[config.mk]
export PLATFORM = asap7
export DESIGN_NAME = pulse_bram_drain
export DESIGN_NICKNAME = d
export VERILOG_FILES = /design/src/rtl/pulse_pkg.sv /design/src/rtl/fp32_to_ufix.sv /design/src/rtl/pulse_bram_drain.sv
export SDC_FILE = /design/constraint.sdc
export NUM_CORES = 1
export LEC_CHECK = 0
export ABC_AREA = 1
export BUFFER_PORTS_ARGS = -buffer_cell BUFx3_ASAP7_75t_R
export CORE_ASPECT_RATIO = 0.5
export CORE_MARGIN = 0.5
export CORE_UTILIZATION = 50
export CORNER = BC
export CTS_BUF_LIST = BUFx8_ASAP7_75t_R
export DETAILED_ROUTE_END_ITERATION = 12
export MAX_ROUTING_LAYER = M5
export PLACE_DENSITY = 0.86
export SLEW_MARGIN = 20
export SYNTH_ARGS = -nofsm -noshare
export SYNTH_HDL_FRONTEND = slang
export SYNTH_SLANG_ARGS = --single-unit
[constraint.sdc]
# times in ps, capacitances in fF
create_clock -name clk -period 400 [get_ports clk]
set_input_delay 80 -clock clk [delete_from_list [all_inputs] [get_ports clk]]
set_output_delay 80 -clock clk [all_outputs]
set_load 2 [all_outputs]
[src/rtl/pulse_pkg.sv]
// Shared definitions for the pulse accumulation path: fp32 field layout,
// window geometry defaults and the drain FSM state encoding.
package pulse_pkg;

  localparam int unsigned FP32_EXP_BIAS   = 127;
  localparam int unsigned FP32_EXP_W      = 8;
  localparam int unsigned FP32_MANT_W     = 23;
  localparam int unsigned DEF_NUM_TAPS    = 13;
  localparam int unsigned DEF_ADDR_STRIDE = 4;

  typedef struct packed {
    logic                   sign;
    logic [FP32_EXP_W-1:0]  expo;
    logic [FP32_MANT_W-1:0] mant;
  } fp32_t;

  typedef enum logic [3:0] {
    ST_IDLE,
    ST_REQ,
    ST_RD0,
    ST_WAIT0,
    ST_CAP0,
    ST_RDI,
    ST_WAITI,
    ST_WRI,
    ST_CLR,
    ST_DONE
  } drain_state_e;

endpackage

[src/rtl/fp32_to_ufix.sv]
// Combinational fp32 -> unsigned fixed-point code, truncating toward zero,
// with negative/zero/denormal/NaN mapped to 0 and overflow/+Inf saturated.
module fp32_to_ufix
  import pulse_pkg::*;
#(
  parameter int unsigned DAC_WIDTH = 16,
  parameter int unsigned FRAC_BITS = 12
) (
  input  logic [31:0]          fp_i,
  output logic [DAC_WIDTH-1:0] code_o
);

  localparam int unsigned INT_BITS = DAC_WIDTH - FRAC_BITS;
  localparam int unsigned SIG_W    = FP32_MANT_W + 1;
  localparam int unsigned WIDE_W   = DAC_WIDTH + SIG_W;

  fp32_t              f;
  logic [SIG_W-1:0]   sig;
  logic signed [10:0] e_unb;
  logic signed [10:0] sh;

  assign f     = fp_i;
  assign sig   = {1'b1, f.mant};
  assign e_unb = $signed({3'b000, f.expo}) - $signed(11'(FP32_EXP_BIAS));
  // Binary point of the 24-bit significand sits FP32_MANT_W bits up.
  assign sh    = e_unb + $signed(11'(FRAC_BITS)) - $signed(11'(FP32_MANT_W));

  always_comb begin
    code_o = '0;
    if (f.sign || (f.expo == '0)) begin
      code_o = '0;
    end else if (f.expo == '1) begin
      code_o = (f.mant == '0) ? '1 : '0;
    end else if (e_unb >= $signed(11'(INT_BITS))) begin
      code_o = '1;
    end else if (!sh[10]) begin
      code_o = DAC_WIDTH'(WIDE_W'(sig) << 11'(sh));
    end else begin
      code_o = DAC_WIDTH'(WIDE_W'(sig) >> 11'(-sh));
    end
  end

endmodule

[src/rtl/pulse_bram_drain.sv]
// Pops word 0 of the pulse accumulation window each sample tick, converts it
// to a DAC code and shifts the window down one word, zero-filling the tail.
module pulse_bram_drain
  import pulse_pkg::*;
#(
  parameter int unsigned NUM_TAPS    = DEF_NUM_TAPS,
  parameter int unsigned ADDR_STRIDE = DEF_ADDR_STRIDE,
  parameter int unsigned SAMPLE_DIV  = 100,
  parameter int unsigned DAC_WIDTH   = 16,
  parameter int unsigned FRAC_BITS   = 12
) (
  input  logic                 clk,
  input  logic                 rst,
  input  logic                 enable,
  output logic                 bram_req,
  input  logic                 bram_gnt,
  output logic [31:0]          bram_addr,
  output logic [31:0]          bram_data_in,
  output logic                 bram_we,
  output logic                 bram_ena,
  input  logic [31:0]          bram_data_out,
  output logic [DAC_WIDTH-1:0] sample_out,
  output logic                 sample_valid,
  output logic                 overrun
);

  localparam int unsigned IDX_W = $clog2(NUM_TAPS);
  localparam int unsigned CNT_W = $clog2(SAMPLE_DIV);

  drain_state_e         state_q, state_d;
  logic [IDX_W-1:0]     idx_q, idx_d;
  logic [CNT_W-1:0]     cnt_q, cnt_d;
  logic                 pending_q, pending_d;
  logic                 req_q, req_d;
  logic [31:0]          addr_q, addr_d;
  logic [31:0]          din_q, din_d;
  logic                 we_q, we_d;
  logic                 ena_q, ena_d;
  logic [DAC_WIDTH-1:0] sample_q, sample_d;
  logic                 valid_q, valid_d;
  logic                 overrun_q, overrun_d;
  logic [DAC_WIDTH-1:0] conv_code;
  logic                 tick_c;

  function automatic logic [31:0] word_addr(input logic [IDX_W-1:0] i);
    return 32'(i) * 32'(ADDR_STRIDE);
  endfunction

  fp32_to_ufix #(
    .DAC_WIDTH (DAC_WIDTH),
    .FRAC_BITS (FRAC_BITS)
  ) u_conv (
    .fp_i   (bram_data_out),
    .code_o (conv_code)
  );

  assign tick_c = enable && (cnt_q == CNT_W'(SAMPLE_DIV - 1));

  always_ff @(posedge clk) begin
    if (rst) begin
      state_q   <= ST_IDLE;
      idx_q     <= '0;
      cnt_q     <= '0;
      pending_q <= 1'b0;
      req_q     <= 1'b0;
      addr_q    <= '0;
      din_q     <= '0;
      we_q      <= 1'b0;
      ena_q     <= 1'b0;
      sample_q  <= '0;
      valid_q   <= 1'b0;
      overrun_q <= 1'b0;
    end else begin
      state_q   <= state_d;
      idx_q     <= idx_d;
      cnt_q     <= cnt_d;
      pending_q <= pending_d;
      req_q     <= req_d;
      addr_q    <= addr_d;
      din_q     <= din_d;
      we_q      <= we_d;
      ena_q     <= ena_d;
      sample_q  <= sample_d;
      valid_q   <= valid_d;
      overrun_q <= overrun_d;
    end
  end

  always_comb begin
    state_d   = state_q;
    idx_d     = idx_q;
    cnt_d     = cnt_q;
    pending_d = pending_q;
    req_d     = req_q;
    addr_d    = '0;
    din_d     = '0;
    we_d      = 1'b0;
    ena_d     = 1'b0;
    sample_d  = sample_q;
    valid_d   = 1'b0;
    overrun_d = overrun_q;

    if (!enable || tick_c) begin
      cnt_d = '0;
    end else begin
      cnt_d = cnt_q + CNT_W'(1);
    end

    // pending doubles as the busy flag until DONE, so a tick now is dropped.
    if (tick_c) begin
      if (pending_q) begin
        overrun_d = 1'b1;
      end else begin
        pending_d = 1'b1;
      end
    end
    if (!enable && (state_q == ST_IDLE)) begin
      pending_d = 1'b0;
    end

    // Port signals are registered: BRAM sees them the cycle after the state.
    case (state_q)
      ST_IDLE: begin
        if (pending_q && enable) begin
          req_d   = 1'b1;
          state_d = ST_REQ;
        end
      end
      ST_REQ: begin
        if (bram_gnt) begin
          state_d = ST_RD0;
        end
      end
      ST_RD0: begin
        addr_d  = '0;
        ena_d   = 1'b1;
        state_d = ST_WAIT0;
      end
      ST_WAIT0: begin
        state_d = ST_CAP0;
      end
      ST_CAP0: begin
        sample_d = conv_code;
        valid_d  = 1'b1;
        idx_d    = IDX_W'(1);
        state_d  = ST_RDI;
      end
      ST_RDI: begin
        addr_d  = word_addr(idx_q);
        ena_d   = 1'b1;
        state_d = ST_WAITI;
      end
      ST_WAITI: begin
        state_d = ST_WRI;
      end
      ST_WRI: begin
        addr_d = word_addr(idx_q - IDX_W'(1));
        ena_d  = 1'b1;
        we_d   = 1'b1;
        din_d  = bram_data_out;
        if (idx_q < IDX_W'(NUM_TAPS - 1)) begin
          idx_d   = idx_q + IDX_W'(1);
          state_d = ST_RDI;
        end else begin
          state_d = ST_CLR;
        end
      end
      ST_CLR: begin
        addr_d  = word_addr(IDX_W'(NUM_TAPS - 1));
        ena_d   = 1'b1;
        we_d    = 1'b1;
        din_d   = '0;
        state_d = ST_DONE;
      end
      ST_DONE: begin
        req_d     = 1'b0;
        pending_d = 1'b0;
        state_d   = ST_IDLE;
      end
      default: begin
        state_d = ST_IDLE;
      end
    endcase
  end

  assign bram_req     = req_q;
  assign bram_addr    = addr_q;
  assign bram_data_in = din_q;
  assign bram_we      = we_q;
  assign bram_ena     = ena_q;
  assign sample_out   = sample_q;
  assign sample_valid = valid_q;
  assign overrun      = overrun_q;

endmodule

# ---- Word level (Yosys, flattened, before mapping)
# Cells that the tools add are included.
dict set report totals {
  regBits 101
  latch_bits 0
  ramBits 0
  rom_bits 0
  input_bits 36
  output_inout_bits 85
  elab_cells 75
  memories 0
}
dict set report op_classes {
  add_sub_neg 7
  mul 0
  n_div 0
  order_cmp 2
  eq_ne 14
  n_shift 2
  n_mux 17
  n_bitwise 1
  n_reduce_logical 20
}
# op n
set ops {}
lappend ops {{$mux W16} 5}
lappend ops {{$pmux W4 S9} 1}
lappend ops {{$shl A24 B11 Y16} 1}
lappend ops {{$shr A24 B11 Y16} 1}
lappend ops {{$logic_not A23 Y1} 1}
lappend ops {{$pmux W6 S3} 1}
lappend ops {{$eq A4 B3 Y1 const B} 4}
lappend ops {{$mux W4} 4}
lappend ops {{$add A11 B5 Y11 const B} 1}
lappend ops {{$ge A11 B4 Y1 const B} 1}
lappend ops {{$neg A11 Y11} 1}
lappend ops {{$sub A11 B6 Y11 const B} 1}
lappend ops {{$sub A8 B7 Y9 const B} 1}
lappend ops {{$eq A4 B2 Y1 const B} 2}
lappend ops {{$eq A4 B4 Y1 const B} 2}
lappend ops {{$eq A8 B8 Y1 const B} 1}
lappend ops {{$logic_not A8 Y1} 1}
lappend ops {{$pmux W4 S2} 1}
lappend ops {{$reduce_and A2 Y1} 4}
lappend ops {{$add A7 B1 Y7 const B} 1}
lappend ops {{$eq A7 B7 Y1 const B} 1}
lappend ops {{$reduce_or A2 Y1} 3}
lappend ops {{$add A4 B1 Y4 const B} 1}
lappend ops {{$eq A4 B1 Y1 const B} 1}
lappend ops {{other kinds (14)} 22}

# ---- Longest topological paths before layout
# Gate-level depths: netlist (run 1).
dict set report depth {
  depth_word 9
  depth_mapped 22
  mapped_depth_nobuf 21
}

# ---- Modules after synthesis
# Synthesis (run 1) repeated with hierarchy kept, for this count alone.
dict set report unflattened {
  cells_unflattened 668
  hier_area_um2 77.332
}
# module n_inst cells_per_inst area_each_um2 seq_area_each_um2
set modules_own_cells {}
lappend modules_own_cells {pulse_bram_drain 1 343 44.338 21.287}
lappend modules_own_cells {fp32_to_ufix 1 325 32.995 0.000}

# ---- Worst setup path after synthesis (run 1)
# Ideal clock, no wire load.
dict set report synth_timing {
  path_type {input-to-reg}
  startpoint {input port bram_data_out[24]}
  endpoint {register sample_q[9] (netlist: sample_out[9])}
  setup_ps 11.4
  arrival_time_ps 408.2
  required_time_ps 388.6
  slack_ps -19.6
  cell_stages 20
  path_buffers 2
  cell_sequence {BUFx6f -> NAND3x2 -> NOR3x1 -> XOR2x2 -> NOR2x1 -> NAND2x1 -> FAx1 -> INVx1 -> NOR2x1 -> OAI21x1 -> INVx3 -> BUFx6f -> NAND2x2 -> AOI211x1 -> OAI21x1 -> NAND3x1 -> AOI21x1 -> OAI21x1 -> NAND2x1 -> AOI21x1}
}
dict set report synth_via {
  elab_chain_len 9
  elab_cells_between_ends 14
  cone_classes {4 x add/sub; 1 x order compare; 1 x eq/ne; 2 x shift; 4 x mux; 2 x reduce/logical}
}
# element line_no
set synth_lines {}
lappend synth_lines {{from (decl)} pulse_bram_drain.sv:21} ;# input logic [31:0] bram_data_out,
lappend synth_lines {{$sub A8 B7 Y9} fp32_to_ufix.sv:24} ;# assign e_unb = $signed({3'b000, f.expo}) - $signed(11'(FP32_EXP_BIAS));
lappend synth_lines {{$add A11 B5 Y11} fp32_to_ufix.sv:26} ;# assign sh = e_unb + $signed(11'(FRAC_BITS)) - $signed(11'(FP32_MANT_W));
lappend synth_lines {{$sub A11 B6 Y11} fp32_to_ufix.sv:26}
lappend synth_lines {{$neg A11 Y11} fp32_to_ufix.sv:39} ;# code_o = DAC_WIDTH'(WIDE_W'(sig) >> 11'(-sh));
lappend synth_lines {{$shr A24 B11 Y16} fp32_to_ufix.sv:39}
lappend synth_lines {{$mux W16} fp32_to_ufix.sv:36} ;# end else if (!sh[10]) begin
lappend synth_lines {{$mux W16} fp32_to_ufix.sv:34} ;# end else if (e_unb >= $signed(11'(INT_BITS))) begin
lappend synth_lines {{$mux W16} fp32_to_ufix.sv:32} ;# end else if (f.expo == '1) begin
lappend synth_lines {{$mux W16 (*)} fp32_to_ufix.sv:30} ;# if (f.sign || (f.expo == '0)) begin
lappend synth_lines {{to (signal assigned)} pulse_bram_drain.sv:83} ;# sample_q <= sample_d;
lappend synth_lines {{to (decl)} pulse_bram_drain.sv:39} ;# logic [DAC_WIDTH-1:0] sample_q, sample_d;
# Every way passes the cells marked *; elsewhere a longest branch is shown, timed or not.
# A chain may end at the register's enable or synchronous reset.

# ---- Worst setup path after layout (run 1)
dict set report layout_timing {
  startpoint {input port bram_data_out[23]}
  endpoint {register sample_q[10] (netlist: sample_out[10])}
}
# The elaborated chain is that of the path after synthesis.

==> results.md, run 1 <==
- Worst r2r src: state_q[0]
- Num Clock Sinks: 73
- Die Footprint: 180 um^2
- Max Cap Violations: 0
- DP HPWL: 1230 um
- Share of layout cells above drive strength 1: 33.5%
- Worst slew margin: 51.9%
- Via count: approximately 5900
- Io pins: around 120
- DIE WIDTH: between 15 and 20 um
- Synthesized area: around 76 um^2
- First-pass GRT wire length: 2510 um
- Combinational cell fraction of total power: 29.6%
- Final Critical Period: 388 ps
- Slew Viols, Final: 0
- Flop pwr share: roughly two fifths
- Yosys top cell area share: 27.8%
- WL final: 1530 um
- Startpoint Class: input pin
- RSZ-0062 raised after global routing: true
- DRT Pass-1 Iters: 4
- LEAKAGE: between 60 and 70 nW
- Synth top cells by count: INVx1 (117), DFFHQNx1 (73), AND3x1 (57)
- Clock H-tree levels: 3
- Height of the chip: 9.75 um
- Worst slew pin tran: 154 ps
- Pwr Total: roughly 0.70 mW
- Root Driver: BUFx8
- Final Hold Fails: 0
- Arr. time, crit path: 414 ps
- Fill count: between 700 and 800
- Reg2Reg Depth: 10
- Nets: 855
- Area grow syn2layout: 17.7%
- Clock group share of total power: a little under a third
- Synth Flop Type: DFFHQNx1
- Setup crit end kind: flop
- Vias in the first global route: 5653
- Switching part of the total: 32.1%
- PortBufs: 92
- Critical path class: input pin to flop
- CTS max path bufs: 2
- Total grt overflow: 0
- Placed cell count: 866
- Post-route ant nets: 0
- Non-Filler Instances: 886
- Drt drc: 0
- Status: completed
- Largest net degree at the start of global routing: 46
- Yosys warning count: 1
- Via density: 6.67
- Initial DRC Count: 94
- Tcrit/Tclk final: 96.9%
- Total Neg Setup Slack: 0 ps
- Net load switching power: approximately 0.22 mW
- FF+latch count, synth: 73
- Clk pin slew, worst setup/hold paths: 13 ps
- Hold endpoint: cnt_q[6]
- CTS buffer count: 9
- Critical Path RT: 427 ps
- Synth top area cells: DFFHQNx1 (28%), AOI21x1 (7.6%), OAI21x1 (6.9%), INVx1 (6.7%), AND3x1 (6.5%)
- Flop-to-flop setup slack: 145 ps
- Syn_area_per_cell: 0.111 um^2
- Skew final: 2.81 ps
- Maximum VDD drop: 2650 uV
- Crit path max fanout: 7
- Core area: 151 um^2
- FFs w/ async S/R, synth: 0%
- Area leader, netlist: DFFHQNx1
- Worst hold start: cnt_q[6]
- Synth cell types: 38
- WL/cell: 1.73 um
- Syn Inst Count: 691
- WHS Path Cells: 1
- Clock Latency Late Sink: slightly above 40 ps
- Internal Pwr Total: 0.474 mW
- Endpoints failing setup: 0
- Peak Freq: 2.58 GHz
- Hold Crit Class: flop to flop
- FP Rows: 32
- Diode count: 0
- Tot GR Track Use: ~14%
- Initial Util: 50.8%
- Hold WS: 42.2 ps
- Count leader, synth: INVx1
- PD cells: 7760 nW/um^2
- CTS tree: built
- Post-synthesis sequential area ratio: 27.8%
- Gp weighted congestion: 0.657
- Reg-to-reg endpoint: idx_q[2]
## metrics by stage
stage | area, um^2 | setup WS [ps] | utilization [%]
4_1_cts | 89.6 | 8.58 | 59.4
5_1_grt | 90.0 | 0.823 | 59.8
3_5_place_dp | 87.5 | -34.8 | 58.1
2_1_floorplan | 78.1 | -16.8 | -
6_report | 90.0 | 12.4 | 59.8
3_3_place_gp | 87.5 | -24.2 | 58.1
## cells by family (layout without fill, tap and decap cells)
logic type	Yosys count	after routing	share of synthesized area, %
compound gates	198	198	28.2
xor+xnor	12	12	2.54
fa+ha+maj	1	1	0.267
buf+inv	181	285	13.5
flops	73	73	27.8
other cells	1	28	0.0572
simple gates	225	225	27.6
## worst max path at each step
stage,start,endpoint,slack (ps),cells past startpoint
6_report,bram_data_out[23],sample_out[10],12,22
3_5_place_dp,bram_data_out[23],sample_out[2],-35,22
2_1_floorplan,bram_data_out[23],sample_out[9],-17,20
3_3_place_gp,bram_data_out[23],sample_out[2],-24,22
4_1_cts,bram_data_out[23],sample_out[10],9,22
5_1_grt,bram_data_out[23],sample_out[11],0.8,23
## power by group through the flow
stage          registers (mW)  clock network, mW  logic [mW]
3_5_place_dp            0.285                  0       0.201
4_1_cts                 0.276              0.218       0.201
5_1_grt                 0.276              0.226       0.214
2_1_floorplan           0.285                  0       0.161
3_3_place_gp            0.285                  0       0.199
6_report                0.276              0.216       0.206
## cell usage in the layout, fill, tap and decap left out, drive strengths merged, types with 2 or more instances in the layout
master and instances:
AND2 42, AND3 57, AND4 3, AND5 2
AO21 53, AOI21 50, AOI211 7, BUF 159
DFFHQN 73, INV 126, NAND2 58, NAND3 3
NOR2 47, NOR3 4, OA21 34, OA211 5
OAI21 45, OR4 5, OR5 3, TIELO 28
XOR2 12
## repair_timing
item                       in CTS  in global routing
hold buffers                    0                  0
setup buffers                   0                  4
setup endpoints to repair       0                  3
resized for setup               0                  2
## worst max-delay path, stage by stage
cell     delay, ps
BUFx3           17
NAND3x2         18
NOR3x1          18
XOR2x2          32
NOR2x2          11
NAND2x2         10
FAx1            30
BUFx3           18
INVx1            7
NOR2x1           9
OAI21x1         14
BUFx6f          20
NOR2x1          10
BUFx3           14
NOR2x1           6
AO21x2          22
AO21x1          20
AOI21x1         12
OAI21x1         11
AOI21x1         11
OAI21x1          9
AOI21x1         12
## registers in the layout (all words and copies together), names as in the netlist
name,count
state_q,4
bram_data_in,32
overrun,1
sample_out,16
bram_ena,1
idx_q,4
cnt_q,7
bram_req,1
sample_valid,1
bram_we,1
bram_addr,4
pending_q,1
## cell type report
class / count / area (um^2) / share of cell area, %
clock buffers: 9 / 1.57 / 1.75
clock inverters: 6 / 0.437 / 0.486
inverters: 120 / 5.32 / 5.91
multi-input cells: 436 / 45.1 / 50.1
flip-flops and latches: 73 / 21.3 / 23.6
well taps: 64 / 1.87 / 2.07
tie cells: 28 / 1.22 / 1.36
repair buffers: 150 / 13.2 / 14.7
## layer usage
| metal | vias to the layer above | GRT usage, % | wire, um | share of wire [%] |
|---|---|---|---|---|
| M1 | 2424 | - | - | - |
| M6 | 0 | - | 0 | 0 |
| M4 | 92 | 3.36 | 146 | 9.5 |
| M2 | 3050 | 24.7 | 598 | 39 |
| M7 | - | - | 0 | 0 |
| M5 | 0 | 3.20 | 63 | 4.1 |
| M3 | 344 | 20.3 | 722 | 47 |
Power figures use the tool's default switching activity.
==> inputs of run 2 (changes only) <==
--- a/config.mk
+++ b/config.mk
@@ -14,7 +14,7 @@
 export CTS_BUF_LIST = BUFx8_ASAP7_75t_R
 export DETAILED_ROUTE_END_ITERATION = 12
 export MAX_ROUTING_LAYER = M5
-export PLACE_DENSITY = 0.86
+export PLACE_DENSITY = 0.78
 export SLEW_MARGIN = 20
 export SYNTH_ARGS = -nofsm -noshare
 export SYNTH_HDL_FRONTEND = slang
==> results.md, run 2 (synthesis results as in run 1) <==
- Tot GR Track Use: 13.7% (-0.056 points)
- Switching part of the total: 32.4% (+0.23 points)
- Area of the multi-input gates: 45.0 um^2 (-0.16%)
- Net load switching power: 0.224 mW (-0.14%)
- Total Neg Setup Slack: 0 ps (unchanged)
- Total grt overflow: 0 (unchanged)
- Skew final: 3.49 ps (+0.679 ps)
- Status: completed
- WL/cell: 1.69 um (-1.9%)
- Crit path largest cell delay: 31 ps (about the same)
- Worst slew margin: 52.7% (+0.81 points)
- Flop-to-flop setup slack: 144 ps (about the same)
- FP Rows: 32 (unchanged)
- Startpoint Class: input pin
- Crit path max fanout: 11 (+4)
- Worst r2r src: state_q[0]
- Critical Path RT: 427 ps (about the same)
- Pwr Total: 0.692 mW (-0.86%)
- PnR worst setup slack: 13.3 ps (+0.827 ps)
- Final Critical Period: 387 ps (-0.827 ps)
- Place WS: -31.9 ps (+2.89 ps)
- Via density: 6.63 (-0.57%)
- Drt drc: 0 (unchanged)
- Clock group share of total power: 31.5% (+0.6 points)
- M4 routed WL: 156 um (+6.8%)
- Core area: 151 um^2 (unchanged)
- Most frequent cells in the layout: BUFx3 (142), INVx1 (117), DFFHQNx1 (73)
- DRT Pass-1 Iters: 4 (unchanged)
- Die Footprint: 180 um^2 (unchanged)
- Seq. cell area: 21.3 um^2 (unchanged)
- Setup crit end kind: flop
- PortBufs: 92 (unchanged)
- Most common cell after layout, fill and taps aside: BUFx3
- Arr. time, crit path: 414 ps (about the same)
- Worst slew pin tran: 151 ps (-2.59 ps)
- Initial Util: 50.8% (unchanged)
- DP HPWL: 1200 um (-2.9%)
- Combinational cell fraction of total power: 28.6% (-1.0 points)
- Max Cap Violations: 0 (unchanged)
- Top Metal Used: M5
- End of the critical path: sample_out[2]
- Gp weighted congestion: 0.672 (+2.3%)
- Final instance area: 89.4 um^2 (-0.71%)
- Tcrit/Tclk final: 96.7% (-0.21 points)
- Hold Crit Class: flop to flop
- Post-route ant nets: 0 (unchanged)
- M3 WL post-DR: 667 um (-7.6%)
- Io pins: 121 (unchanged)
- Vias in the first global route: 5486 (-3.0%)
- DRT M2 WL: 598 um (unchanged)
- Largest register FFs: 32 (unchanged)
- Critical path class: input pin to flop
- PD cells: 7750 nW/um^2 (-0.14%)
- First-pass GRT wire length: 2490 um (-0.72%)
- Nets: 849 (-0.70%)
- LEAKAGE: 59.5 nW (-1.0%)
- Clock Latency Late Sink: 42 ps (about the same)
- Fill count: 808 (+4.9%)
- CP max stage cell: FAx1
- Endpoints failing setup: 0 (unchanged)
- Clk pin slew, worst setup/hold paths: 13 ps (about the same)
- Largest net degree at the start of global routing: 46 (unchanged)
- Flop pwr share: 39.9% (+0.4 points)
- RSZ-0062 raised after global routing: false
- Setup crit start: bram_data_out[23]
- Peak Freq: 2.59 GHz (+0.21%)
- Diode count: 0 (unchanged)
- Reg-to-reg endpoint: idx_q[2]
- Maximum VDD drop: 2410 uV (-8.7%)
- Most frequent CP cell: OAI21x1
- Area grow syn2layout: 16.9%
- Via count: 5830 (-1.4%)
- Reg2Reg Depth: 10 (unchanged)
- WL final: 1490 um (-2.7%)
- Initial DRC Count: 98 (+4.3%)
- Crit path cell chain: BUFx3, NAND3x2, NOR3x1, XOR2x2, NOR2x2, NAND2x1, FAx1, BUFx3, INVx1, NOR2x1, OAI21x1, BUFx4f, OAI21x1, AND3x1, OAI21x1, NAND2x1, NAND2x1, AO21x1, AOI21x1, OAI21x1, AOI21x1
- Slew Viols, Final: 0 (unchanged)
- Area post-placement: 87.3 um^2 (-0.27%)
- CTS tree: built
- Internal Pwr Total: 0.468 mW (-1.2%)
- Clock H-tree levels: 3 (unchanged)
- Num Clock Sinks: 73 (unchanged)
- CTS max path bufs: 2 (unchanged)
- DIE WIDTH: 18.5 um (unchanged)
- Height of the chip: 9.75 um (unchanged)
- Final Hold Fails: 0 (unchanged)
- CTS buffer count: 9 (unchanged)
- Root Driver: BUFx8
- Share of layout cells above drive strength 1: 32.8% (-0.69 points)
## run 2: worst min-delay path by stage
stage / to / startpoint / slack, ps / cells after the start
3_5_place_dp: cnt_q[6] / cnt_q[6] / 42 / 1
2_1_floorplan: cnt_q[6] / cnt_q[6] / 41 / 1
4_1_cts: cnt_q[6] / cnt_q[6] / 42 / 1
3_3_place_gp: cnt_q[6] / cnt_q[6] / 41 / 1
6_report: cnt_q[6] / cnt_q[6] / 42 / 1
5_1_grt: cnt_q[6] / cnt_q[6] / 42 / 1
## run 2: worst max-delay path: cells and delay by family
family / cells / cell delay (ps)
and+or+nand+nor: 8 / 115
adders and majority gates: 1 / 31
AOI/OAI and AO/OA: 7 / 86
xor gates and xnor gates: 1 / 31
buffers and inverters: 4 / 64
## run 2: layout make-up
type	count	share of cell area, %
clock buffers	9	1.76
clock inverters	5	0.457
inverters	120	5.95
multi-input cells	436	50.4
flip-flops and latches	73	23.8
well taps	64	2.09
tie cells	28	1.37
repair buffers	144	14.2
## run 2: what timing repair did
action                                 4_1_cts  5_1_grt
endpoints found under the hold margin        0        0
gates resized for setup                      0        1
setup endpoints to repair                    0        1
setup buffers                                0        1
hold buffers                                 0        0
## run 2: metal layers
metal / vias up / track usage [%]
M1: 2412 / -
M2: 2978 / 26.2
M3: 346 / 19.0
M4: 94 / 2.84
M5: 0 / 3.53
M6: 0 / -
M7: - / -
## run 2: through the flow
stage                     util (%)  hold slack [ps]  std cells
final                         59.3             42.2        879
after CTS                     59.2             42.0        878
after floorplan                  -             40.9        718
after global placement        57.9             41.4        864
after detailed placement      57.9             41.9        864
after global routing          59.3             42.3        879
## run 2: power groups by stage
| stage | clock network [mW] | registers (mW) | logic (mW) |
|---|---|---|---|
| global placement | 0 | 0.285 | 0.195 |
| CTS | 0.220 | 0.276 | 0.197 |
| floorplan | 0 | 0.285 | 0.161 |
| finish | 0.218 | 0.276 | 0.198 |
| detailed placement | 0 | 0.285 | 0.197 |
| global route | 0.229 | 0.276 | 0.207 |
